==> src/rtl/flash_pkg.sv <==
// Shared constants for the flash operation sequencer: FSM encoding,
// request type codes, unlock key, command bit positions, range helper.
package flash_pkg;

  localparam logic [2:0] ST_IDLE      = 3'd0;
  localparam logic [2:0] ST_CHECK     = 3'd1;
  localparam logic [2:0] ST_ERASE_REQ = 3'd2;
  localparam logic [2:0] ST_RD_LO     = 3'd3;
  localparam logic [2:0] ST_RD_HI     = 3'd4;
  localparam logic [2:0] ST_WR_REQ    = 3'd5;
  localparam logic [2:0] ST_RSP_WAIT  = 3'd6;
  localparam logic [2:0] ST_DONE      = 3'd7;

  localparam logic REQ_WRITE = 1'b0;
  localparam logic REQ_ERASE = 1'b1;

  localparam logic [17:0] UNLOCK_KEY = 18'hDAF0;

  localparam int CMD_WR_BIT = 0;
  localparam int CMD_ER_BIT = 1;

  // True when a write of len words starting at addr runs past 2^18.
  function automatic logic rangeBad(
    input logic [17:0] addr,
    input logic [5:0]  len
  );
    logic [18:0] endAddr;
    endAddr = {1'b0, addr} + {13'd0, len};
    return endAddr > 19'h40000;
  endfunction

endpackage

==> src/rtl/flash_op_timer.sv <==
// Per-command watchdog: Clear restarts at 0, Enable counts up,
// Expired once the count reaches TIMEOUT_CYCLES. Ports: Clock, Reset.
module flash_op_timer
  import flash_pkg::*;
#(
  parameter int unsigned TIMEOUT_CYCLES = 10000000
) (
  input  logic Clock,
  input  logic Reset,
  input  logic Clear,
  input  logic Enable,
  output logic Expired
);

  logic [31:0] count;

  always_ff @(posedge Clock) begin
    if (Reset || Clear) begin
      count <= '0;
    end else if (Enable && !Expired) begin
      count <= count + 32'd1;
    end
  end

  assign Expired = count >= TIMEOUT_CYCLES;

endmodule

==> src/rtl/flash_op_sequencer.sv <==
// Flash op sequencer: accepts unlocked write/erase commands, validates them,
// reads 16-bit staging RAM pairs into 32-bit words and issues flash requests.
// Ports: FlashOp* command in, FlashCmdAck/Busy/Error status, BufRd* staging
// RAM, FlashReq*/FlashRsp* flash handshake. Option: FLASH_OP_TIMEOUT_EN.
module flash_op_sequencer
  import flash_pkg::*;
#(
  parameter int unsigned TIMEOUT_CYCLES = 10000000
) (
  input  logic        Clock,
  input  logic        Reset,
  input  logic [17:0] FlashOpAddr,
  input  logic [5:0]  FlashOpLen,
  input  logic        FlashOpUnlock,
  input  logic        FlashOpWr,
  input  logic        FlashOpEr,
  output logic        FlashCmdAck,
  output logic        FlashBusy,
  output logic        FlashError,
  output logic [6:0]  BufRdAddress,
  input  logic [15:0] BufRdData,
  output logic        FlashReqValid,
  output logic        FlashReqType,
  output logic [17:0] FlashReqAddr,
  output logic [31:0] FlashReqData,
  input  logic        FlashReqReady,
  input  logic        FlashRspDone,
  input  logic        FlashRspFail
);

  if (TIMEOUT_CYCLES == 0) begin : gBadTimeout
    $error("TIMEOUT_CYCLES must be nonzero");
  end

  logic [2:0]  state;
  logic [2:0]  stateNext;
  logic [1:0]  cmd;
  logic [17:0] addrReg;
  logic [5:0]  lenReg;
  logic [6:0]  idx;
  logic [15:0] loReg;
  logic [15:0] hiReg;
  logic        errReg;
  logic        accept;
  logic        cmdBad;
  logic        lastWord;
  logic        reqState;
  logic        waitState;
  logic        rspSeen;
  logic        timeout;
  logic        timedOut;

  assign accept = (state == ST_IDLE) && FlashOpUnlock
                  && (FlashOpWr || FlashOpEr);

  assign cmdBad = (&cmd)
    || (cmd[CMD_WR_BIT]
        && ((lenReg == 6'd0) || rangeBad(addrReg, lenReg)));

  assign lastWord = (idx + 7'd1) == {1'b0, lenReg};

  assign reqState = (state == ST_ERASE_REQ)
                    || (state == ST_WR_REQ);
  assign waitState = reqState || (state == ST_RSP_WAIT);
  assign rspSeen = (state == ST_RSP_WAIT) && FlashRspDone;

`ifdef FLASH_OP_TIMEOUT_EN
  logic enterWait;

  // Restart the watchdog on every entry into a waiting state.
  assign enterWait = (stateNext != state)
    && ((stateNext == ST_ERASE_REQ)
        || (stateNext == ST_WR_REQ)
        || (stateNext == ST_RSP_WAIT));

  flash_op_timer #(
    .TIMEOUT_CYCLES(TIMEOUT_CYCLES)
  ) uTimer (
    .Clock  (Clock),
    .Reset  (Reset),
    .Clear  (enterWait),
    .Enable (waitState),
    .Expired(timeout)
  );
`else
  assign timeout = 1'b0;
`endif

  // A response arriving on the expiry cycle still wins.
  assign timedOut = waitState && timeout && !rspSeen;

  always_comb begin
    stateNext = state;
    case (state)
      ST_IDLE:
        if (accept) stateNext = ST_CHECK;
      ST_CHECK:
        if (cmdBad) stateNext = ST_DONE;
        else if (cmd[CMD_ER_BIT]) stateNext = ST_ERASE_REQ;
        else stateNext = ST_RD_LO;
      ST_ERASE_REQ, ST_WR_REQ:
        if (timedOut) stateNext = ST_DONE;
        else if (FlashReqReady) stateNext = ST_RSP_WAIT;
      ST_RD_LO:
        stateNext = ST_RD_HI;
      ST_RD_HI:
        stateNext = ST_WR_REQ;
      ST_RSP_WAIT:
        if (timedOut) stateNext = ST_DONE;
        else if (FlashRspDone) begin
          if (FlashRspFail || cmd[CMD_ER_BIT] || lastWord)
            stateNext = ST_DONE;
          else
            stateNext = ST_RD_LO;
        end
      ST_DONE:
        stateNext = ST_IDLE;
      default:
        stateNext = ST_IDLE;
    endcase
  end

  always_ff @(posedge Clock) begin
    if (Reset) begin
      state   <= ST_IDLE;
      cmd     <= '0;
      addrReg <= '0;
      lenReg  <= '0;
      idx     <= '0;
      loReg   <= '0;
      hiReg   <= '0;
      errReg  <= 1'b0;
    end else begin
      state <= stateNext;
      if (accept) begin
        cmd     <= {FlashOpEr, FlashOpWr};
        addrReg <= FlashOpAddr;
        lenReg  <= FlashOpLen;
        idx     <= '0;
        errReg  <= 1'b0;
      end
      if ((state == ST_CHECK) && cmdBad) errReg <= 1'b1;
      if (rspSeen && FlashRspFail) errReg <= 1'b1;
      if (timedOut) errReg <= 1'b1;
      if (rspSeen && !FlashRspFail) idx <= idx + 7'd1;
      if (state == ST_RD_HI) loReg <= BufRdData;
      if (state == ST_WR_REQ) hiReg <= BufRdData;
    end
  end

  // The RAM keeps returning entry 2i+1 while WR_REQ holds its address,
  // so the high half is taken live there and held afterwards.
  always_comb begin
    BufRdAddress = '0;
    unique case (1'b1)
      (state == ST_RD_LO):
        BufRdAddress = {idx[5:0], 1'b0};
      (state == ST_RD_HI),
      (state == ST_WR_REQ):
        BufRdAddress = {idx[5:0], 1'b1};
      default:
        BufRdAddress = '0;
    endcase
  end

  always_comb begin
    FlashReqAddr = '0;
    FlashReqType = REQ_WRITE;
    unique case (1'b1)
      (state == ST_ERASE_REQ): begin
        FlashReqAddr = addrReg;
        FlashReqType = REQ_ERASE;
      end
      (state == ST_WR_REQ):
        FlashReqAddr = addrReg + {11'd0, idx};
      default: begin
        FlashReqAddr = '0;
        FlashReqType = REQ_WRITE;
      end
    endcase
  end

  assign FlashReqData = {
    (state == ST_WR_REQ) ? BufRdData : hiReg,
    loReg
  };

  assign FlashReqValid = reqState && !timedOut;
  assign FlashCmdAck = accept;
  assign FlashBusy = state != ST_IDLE;
  assign FlashError = errReg;

endmodule

==> config.mk <==
export PLATFORM = ihp-sg13g2
export DESIGN_NAME = flash_op_sequencer
export DESIGN_NICKNAME = d
export VERILOG_FILES = /design/src/rtl/flash_pkg.sv /design/src/rtl/flash_op_timer.sv /design/src/rtl/flash_op_sequencer.sv
export SDC_FILE = /design/constraint.sdc
export NUM_CORES = 1
export LEC_CHECK = 0
export ABC_AREA = 1
export BUFFER_PORTS_ARGS = -buffer_cell sg13g2_buf_2
export CELL_PAD_IN_SITES_DETAIL_PLACEMENT = 2
export CELL_PAD_IN_SITES_GLOBAL_PLACEMENT = 2
export CORE_ASPECT_RATIO = 2
export CORE_MARGIN = 20
export CORE_UTILIZATION = 33
export DETAILED_ROUTE_END_ITERATION = 6
export GPL_TIMING_DRIVEN = 0
export PLACE_DENSITY_LB_ADDON = 0.1
export SYNTH_ARGS = -nofsm -noshare
export SYNTH_HDL_FRONTEND = slang
export SYNTH_SLANG_ARGS = --single-unit
==> constraint.sdc <==
create_clock -name Clock -period 2 [get_ports Clock]
set_input_delay 0.3 -clock Clock [delete_from_list [all_inputs] [get_ports Clock]]
set_output_delay 0.3 -clock Clock [all_outputs]
set_load 0.005 [all_outputs]
* Word level (Yosys, flattened, before mapping)
Index checks and enable logic that the tools add are counted.
** Cells by class
- $add $sub $neg :: 3
- $mul :: 0
- Divide/modulo/power cells :: 0
- Order comparisons :: 1
- Equal/unequal tests :: 11
- Shift operators :: 0
- Multiplexer cells :: 16
- Bitwise logic cells :: 0
- Reduce and logical (&&, ||, !) cells :: 23
** Operators with widths (number)
- $pmux W18 S2 :: 1
- $pmux W3 S7 :: 1
- $add A18 B6 Y19 :: 1
- $gt A19 B19 Y1 const B :: 1
- $add A18 B7 Y18 :: 1
- $mux W16 :: 1
- $mux W3 :: 5
- $mux W7 :: 2
- $pmux W7 S2 :: 1
- $eq A3 B3 Y1 const B :: 4
- $add A7 B1 Y7 const B :: 1
- $eq A7 B6 Y1 :: 1
- $logic_and A1 B1 Y1 :: 7
- $eq A3 B2 Y1 const B :: 2
- $logic_not A6 Y1 :: 1
- $logic_or A1 B1 Y1 :: 6
- $ne A2 B2 Y1 const B :: 3
- $reduce_bool A3 Y1 :: 2
- $mux W1 :: 5
- $reduce_or A2 Y1 :: 2
- $eq A3 B1 Y1 const B :: 1
- $logic_not A3 Y1 :: 1
- $reduce_and A3 Y1 :: 1
- $reduce_and A2 Y1 :: 1
- 2 further kinds :: 2
** Word-level totals
- Register bits :: 69
- Bits in latches :: 0
- RAM bits :: 0
- ROM bits :: 0
- Input port bits :: 48
- Output and inout port bits :: 62
- Memories kept :: 0

* Longest topological paths before layout
Gate-level depths: netlist of run 1.
- Depth in word-level cells :: 8
- Depth in mapped cells :: 15

* Worst setup path before layout of run 1
OpenSTA, ideal clock, no wires.
- Kind :: register to output
- Start :: register idx[0]
- End :: output FlashReqAddr[16]
- Data arrival time :: 1292 ps
- Path slack :: 408 ps
- Cell stages (with the launch flop) :: 14
- Path buffers :: 1
- Cells stage by stage :: dfrbpq_1 buf_16 nand2_2 o21ai_1 nand2_2 nand3_1 nand3_1 nand3_1 nand3_1 nand2_2 nand3_1 nor2b_2 nand3_1 a21oi_1
** On the way
- Word-level cells in the longest chain between the ends :: 2
** RTL lines
- start: declaration :: RTL line flash_op_sequencer.sv:40 : logic [6:0] idx;
- start signal: assignment :: RTL line flash_op_sequencer.sv:145 : if (rspSeen && !FlashRspFail) idx <= idx + 7'd1;
- $add A18 B7 Y18 :: RTL line flash_op_sequencer.sv:175 : FlashReqAddr = addrReg + {11'd0, idx};
- $pmux W18 S2 :: RTL line flash_op_sequencer.sv:169 : unique case (1'b1)
- end: declaration :: RTL line flash_op_sequencer.sv:24 : output logic [17:0] FlashReqAddr,
Every way passes these cells.

* Worst setup path after layout of run 1
- Start :: register addrReg[0]
- End :: output FlashReqAddr[12]
** On the way
- Word-level cells in the longest chain between the ends :: 2
** RTL lines
- start: declaration :: RTL line flash_op_sequencer.sv:38 : logic [17:0] addrReg;
- start signal: assignment :: RTL line flash_op_sequencer.sv:137 : addrReg <= FlashOpAddr;
- $add A18 B7 Y18 :: RTL line flash_op_sequencer.sv:175
- $pmux W18 S2 :: RTL line flash_op_sequencer.sv:169
Every way passes these cells.

==> results of run 1 <==
==> stage by stage <==
stage	utilization (%)	instance area [um^2]	TNS, ps
after floorplan	-	7810	0
after detailed placement	41.0	8950	-227
after global placement	40.2	8790	-56.4
after CTS	45.6	9960	-1450
after global routing	45.7	9980	-2760
final	45.7	9980	-564
==> state kept, by name (all words and copies together), names as in the netlist <==
register,count
hiReg,16
addrReg,18
idx,7
state,3
FlashError,1
lenReg,6
cmd,2
loReg,16
==> cells by family after synthesis <==
| logic type | synth area share [%] |
|---|---|
| compound gates | 19.9 |
| xor+xnor | 2.38 |
| buf+inv | 10.1 |
| flops | 46.2 |
| other cells | 0.0992 |
| simple gates | 21.3 |
==> tightest hold or removal path: cells and delay by family <==
kind,cells,cell delay [ps]
buffers and inverters,1,60
AO/OA/AOI/OAI,2,130
==> what timing repair did <==
item | in CTS | in global routing
setup endpoints to repair | 25 | 31
cloned | 0 | 0
hold buffers | 0 | 0
pin swaps | 10 | 8
setup buffers | 40 | 10
gates resized for setup | 14 | 21
==> layout make-up <==
| type | instances | area (um^2) | share of cell area, % |
|---|---|---|---|
| multi-input combinational | 361 | 3250 | 32.6 |
| clock buffer | 17 | 749 | 7.51 |
| timing repair buffer | 154 | 1360 | 13.6 |
| buffer | 25 | 185 | 1.85 |
| clock inverter | 11 | 59.9 | 0.600 |
| inverter | 88 | 484 | 4.85 |
| tie | 69 | 501 | 5.02 |
| sequential | 69 | 3390 | 34.0 |
==> per-layer routing <==
| layer | global-route usage [%] | share of wire (%) | vias to the layer above |
|---|---|---|---|
| Metal5 | 0 | 0 | - |
| Metal4 | 0.449 | 3.4 | 0 |
| Metal1 | - | - | 2245 |
| Metal2 | 25.7 | 58 | 1996 |
| Metal3 | 12.0 | 39 | 74 |
==> worst max path at each step <==
stage	slack (ps)	endpoint	depth (start not counted)
2_1_floorplan	410	FlashReqAddr[16]	13
3_3_place_gp	-20	FlashReqAddr[14]	16
3_5_place_dp	-80	FlashReqAddr[14]	16
4_1_cts	-160	FlashReqAddr[12]	16
5_1_grt	-300	FlashReqAddr[17]	14
6_report	-100	FlashReqAddr[12]	15
==> cell usage in the layout (no fill, tap or decap), types with 2 or more instances in the layout <==
cell	synthesis	routed
nor2b_1	9	8
tiehi	1	69
nand3_1	23	23
and2_1	3	2
nor2b_2	1	2
nor3_1	4	4
o21ai_1	93	93
dfrbpq_1	69	63
dfrbpq_2	0	6
buf_1	24	60
nand2_1	57	51
buf_8	1	2
buf_2	2	116
nor2_2	1	7
nand3b_1	4	4
a22oi_1	2	2
nand2_2	4	10
nor4_1	4	4
xor2_1	3	3
buf_16	1	16
xnor2_1	9	9
buf_4	0	2
nand4_1	3	3
a21oi_2	0	3
nand2b_1	20	20
a21oi_1	65	62
nor2_1	55	49
inv_1	87	98
==> power breakdown <==
part           switching, W  internal, W
sequential         0.000134      0.00231
combinational      0.000939     0.000537
clock              0.000531      0.00121
==> results.json, run 1 <==
{
  "path_max_fanout": 3,
  "ys_ff_latch": 69,
  "fillers": 1547,
  "port_buffers": 108,
  "grt_pass1_wl_um": 35500,
  "n_antenna_cell": 0,
  "drv_fanout": 1,
  "hold_path.class": "primary input to register",
  "cap_violations": 0,
  "reg2reg_slack_ps": 220,
  "avgViaCountPerCell": 5.43,
  "hp-start": "FlashOpAddr[16]",
  "r2r_cells": 13,
  "coreArea_um2": 21900,
  "rsz0062_at_grt": "yes",
  "finalWorstSetupSlack_ps": -97.4,
  "vias": 4315,
  "ios": 110,
  "p_leak_nw": 769,
  "crit_type": "register to primary output",
  "avgSynthCellArea_um2": 13.4,
  "post_drt_wl_per_cell_um": 29.5,
  "finalSetupViolCount": 9,
  "globalplace.congestion": 0.582,
  "dieWidth_um": 145,
  "layout-drive-gt1-share_pct": 21.0,
  "wl_metal3_um": 9020,
  "wl_um": 23400,
  "worstPathArrival_ps": 1800,
  "cts_tree": "done",
  "layout.cells.non_filler": 794,
  "cts_buffer_depth": 2,
  "synth_common_cells": "93 x o21ai_1, 87 x inv_1, 69 x dfrbpq_1",
  "ys_seq_area_share_pct": 46.2,
  "metal2Wirelength_um": 13600,
  "r2r-end": "state[2]",
  "hold_viol_final": 0,
  "finalMaxSlewViolations": 0,
  "grt_max_degree": 17,
  "ant_nets": 0,
  "nets": 833,
  "synthDistinctLibCells": 27,
  "worst_pin_slew_ps": 368,
  "pre_cts_slack_ps": -75.1,
  "finClkSkew_ps": 5.92,
  "grt_pass1_vias": 4736,
  "drc": 0,
  "hold_ws_ps": 215,
  "grtUsageTotal_pct": 9.07,
  "drt_iter0_markers": 181,
  "critPathCaptureType": "primary output",
  "synth-main-ff-cell": "dfrbpq_1",
  "worstHoldPathCells": 3,
  "synth_warnings": 1,
  "max_slew_margin_pct": 85.3,
  "die_area_um2": 36400,
  "tap_cells": 0,
  "drt-pass1-iter-count": 4,
  "fp-row-count": 55,
  "cpLargestDelayFamily": "simple AND/OR/NAND/NOR gates",
  "min_period_ps": 2100,
  "die_h_um": 251,
  "dr_wl_metal4_um": 797,
  "root_buffer": "buf_8",
  "period_share_pct": 105,
  "crit_path_max_incr_delay_ps": 200,
  "outcome": "finished, violations left",
  "failed_checks": "fanout limit, setup timing",
  "synthesis.area_um2": 7320,
  "ir_worst_vdd_mv": 8.91,
  "netlist.area_leader.share_pct": 46.2,
  "p_per_area_nw_per_um2": 568,
  "htree_levels": 4,
  "path_clk_slew_ps": 30,
  "syn2layout_area_growth_pct": 36.4,
  "yosysMostFrequentCell": "o21ai_1",
  "clock_latency_ps": 300,
  "cp-start-kind": "register",
  "start_util_pct": 33.5,
  "ys_top_cells_by_area": "dfrbpq_1 46%, o21ai_1 12%, a21oi_1 8.1%",
  "crit_buf_inv": 2,
  "slowest_stage": "dfrbpq_2",
  "placedCellCount": 745,
  "grt_overflow": 0,
  "cts_buffers": 17,
  "p_total_w": 0.00566,
  "dp_hpwl_um": 19200,
  "whs_endpoint": "addrReg[16]",
  "yosys.area.top_type": "dfrbpq_1",
  "syn_inst": 547,
  "cts.sinks": 69,
  "max_freq_mhz": 477,
  "antenna_found_initial": 0,
  "timing.rr.start": "idx[0]",
  "worstPathRequired_ps": 1700,
  "startpoint": "addrReg[0]",
  "path_cells": "nand2_2 > o21ai_1 > nand2_2 > nand3_1 > nand3_1 > nand3_1 > nand3_1 > nand2_2 > nand2_2 > nor2_2 > buf_2 > nor2_2 > o21ai_1 > o21ai_1 > buf_2"
}
Note: power is estimated with default switching activity, not from simulation.
==> run 2, diff against run 1 <==
--- a/config.mk
+++ b/config.mk
@@ -7,14 +7,12 @@
 export LEC_CHECK = 0
 export ABC_AREA = 1
 export BUFFER_PORTS_ARGS = -buffer_cell sg13g2_buf_2
-export CELL_PAD_IN_SITES_DETAIL_PLACEMENT = 2
-export CELL_PAD_IN_SITES_GLOBAL_PLACEMENT = 2
 export CORE_ASPECT_RATIO = 2
 export CORE_MARGIN = 20
-export CORE_UTILIZATION = 33
+export CORE_UTILIZATION = 55
 export DETAILED_ROUTE_END_ITERATION = 6
 export GPL_TIMING_DRIVEN = 0
-export PLACE_DENSITY_LB_ADDON = 0.1
+export PLACE_DENSITY = 0.83
 export SYNTH_ARGS = -nofsm -noshare
 export SYNTH_HDL_FRONTEND = slang
 export SYNTH_SLANG_ARGS = --single-unit
==> run 2 against run 1 <==
The run still ends with fanout limit, setup timing unresolved. Critical path depth fell by 1. Largest cell class unchanged. Cell count is the same. Core utilization rose by 31 points. Die area shrank 32%. Register-to-register slack better by 100 ps. Clock power is essentially flat. Count of clock-buffer cells in the layout did not move. Final area shrank 0.71%. Via count up 5.2%. Clock skew is 0.63 ps higher. Flip-flop and latch count unchanged. Worst hold slack got worse by 2.7 ps.
==> results.json, run 2 (synthesis gave the netlist of run 1 again) <==
{
  "outcome": "finished, violations left",
  "failed_checks": "fanout limit, setup timing",
  "rsz0062_at_grt": "yes",
  "register_area_um2": 3390,
  "crit_type": "register to primary output",
  "globalplace.congestion": 0.600,
  "cp-start-kind": "register",
  "dieWidth_um": 122,
  "cap_violations": 0,
  "max_freq_mhz": 476,
  "layout-drive-gt1-share_pct": 19.4,
  "antenna_found_initial": 0,
  "hold_path.class": "primary input to register",
  "final_cell_mix": "116 x buf_2, 98 x inv_1, 93 x o21ai_1",
  "htree_levels": 4,
  "worst_pin_slew_ps": 352,
  "p_leak_nw": 252,
  "port_buffers": 108,
  "path_clk_slew_ps": 30,
  "drc": 0,
  "avgViaCountPerCell": 5.72,
  "min_period_ps": 2100,
  "finalSetupViolCount": 9,
  "ctsHoldBuffers": 0,
  "finalMaxSlewViolations": 0,
  "multi_input_area_um2": 3220,
  "drv_fanout": 1,
  "syn2layout_area_growth_pct": 35.4,
  "coreArea_um2": 12900,
  "cts_buffer_depth": 2,
  "clock_latency_ps": 300,
  "placedCellCount": 745,
  "fp-row-count": 42,
  "ir_worst_vdd_mv": 8.96,
  "largest_reg_flops": 18,
  "die_h_um": 203,
  "grt_max_degree": 17,
  "start_util_pct": 56.8,
  "dp_hpwl_um": 15600,
  "die_area_um2": 24700,
  "cts_buffers": 17,
  "n_antenna_cell": 0,
  "drt_iter0_markers": 377,
  "registers.top_by_ff_count": "addrReg",
  "tap_cells": 0,
  "ant_nets": 0,
  "worstPathRequired_ps": 1700,
  "critPathCaptureType": "primary output",
  "hold_viol_final": 0,
  "grt_pass1_wl_um": 29100,
  "max_slew_margin_pct": 86.0,
  "top_regs": "addrReg: 18 flops, hiReg: 16 flops, loReg: 16 flops",
  "final_common_cell": "buf_2",
  "grt_pass1_vias": 4284,
  "finalWorstSetupSlack_ps": -101,
  "post_drt_wl_per_cell_um": 24.3,
  "fillers": 604,
  "period_share_pct": 105,
  "grtUsageTotal_pct": 10.9,
  "root_buffer": "buf_8",
  "cts.sinks": 69,
  "ios": 110,
  "drt-pass1-iter-count": 5,
  "finClkSkew_ps": 6.55,
  "vias": 4538,
  "grt_overflow": 0,
  "worstPathArrival_ps": 1800,
  "path_max_fanout": 4,
  "p_per_area_nw_per_um2": 563,
  "layout.cells.non_filler": 794,
  "cts_tree": "done",
  "wl_um": 19300,
  "final_util_pct": 76.9,
  "nets": 833
}
## run 2: changes by cell type in the layout (fill, tap and decap cells not counted), moves of 2 or more
cell     before  now
a21oi_2       3    1
nor2_1       49   53
a21oi_1      62   64
buf_1        60   63
buf_4         2    0
nor2_2        7    3
## run 2: area by class of cell
class	count	share of cell area (%)
Timing Repair Buffer	154	13.4
Clock inverter	11	0.604
Buffer	25	1.87
Sequential cell	69	34.2
Clock buffer	17	7.56
Multi-Input combinational cell	361	32.5
Inverter	88	4.85
Tie cell	69	5.05
## run 2: critical path, cell delays in order (launching register included)
cell and delay, ps:
dfrbpq_2 190, nand2_2 60, o21ai_1 90, buf_2 100, nand2_2 40, nand3_1 40, nand3_1 130, nand3_1 90
nand3_1 120, nand2_2 70, nand3_1 110, nor2b_2 100, nand3_1 160, a21oi_2 110, buf_2 100
## run 2: stage by stage
step / setup WS [ps] / hold slack [ps] / total power (W) / setup TNS [ps] / area (um^2)
global route: -289 / 182 / 0.00583 / -2340 / 9910
detailed placement: 0.715 / 277 / 0.00382 / 0 / 8950
global placement: 70.2 / 275 / 0.00371 / 0 / 8790
finish: -101 / 213 / 0.00558 / -402 / 9910
floorplan: 408 / 273 / 0.00319 / 0 / 7810
CTS: -94.0 / 194 / 0.00556 / -438 / 9870
## run 2: repair_timing
item                                   CTS  global route
resized for setup                        9             9
endpoints found under the hold margin    0             0
setup endpoints to repair               19            27
setup buffers                           21             4
pin swaps                               10             5
## run 2: path summary, 6_finish.rpt
check,startpoint,endpoint,slack [ps],cells after the start
min,FlashOpLen[5],lenReg[5],210,3
max reg2reg,idx[1],state[2],320,14
min reg2reg,loReg[12],loReg[12],280,2
max,idx[0],FlashReqAddr[16],-100,14
## run 2: layer usage
metal	up-vias	GRT usage (%)	share of wire [%]	wire, um
Metal5	-	0	0.20	39
Metal1	2243	-	-	-
Metal2	2035	30.4	56	10700
Metal3	254	14.0	36	6860
Metal4	6	0.796	8.5	1650
## run 2: report_power, final
group | internal [W] | switching, W
Clock | 0.00121 | 0.000506
Sequential | 0.00231 | 0.000122
Combinational | 0.000527 | 0.000899
Total | 0.00405 | 0.00153
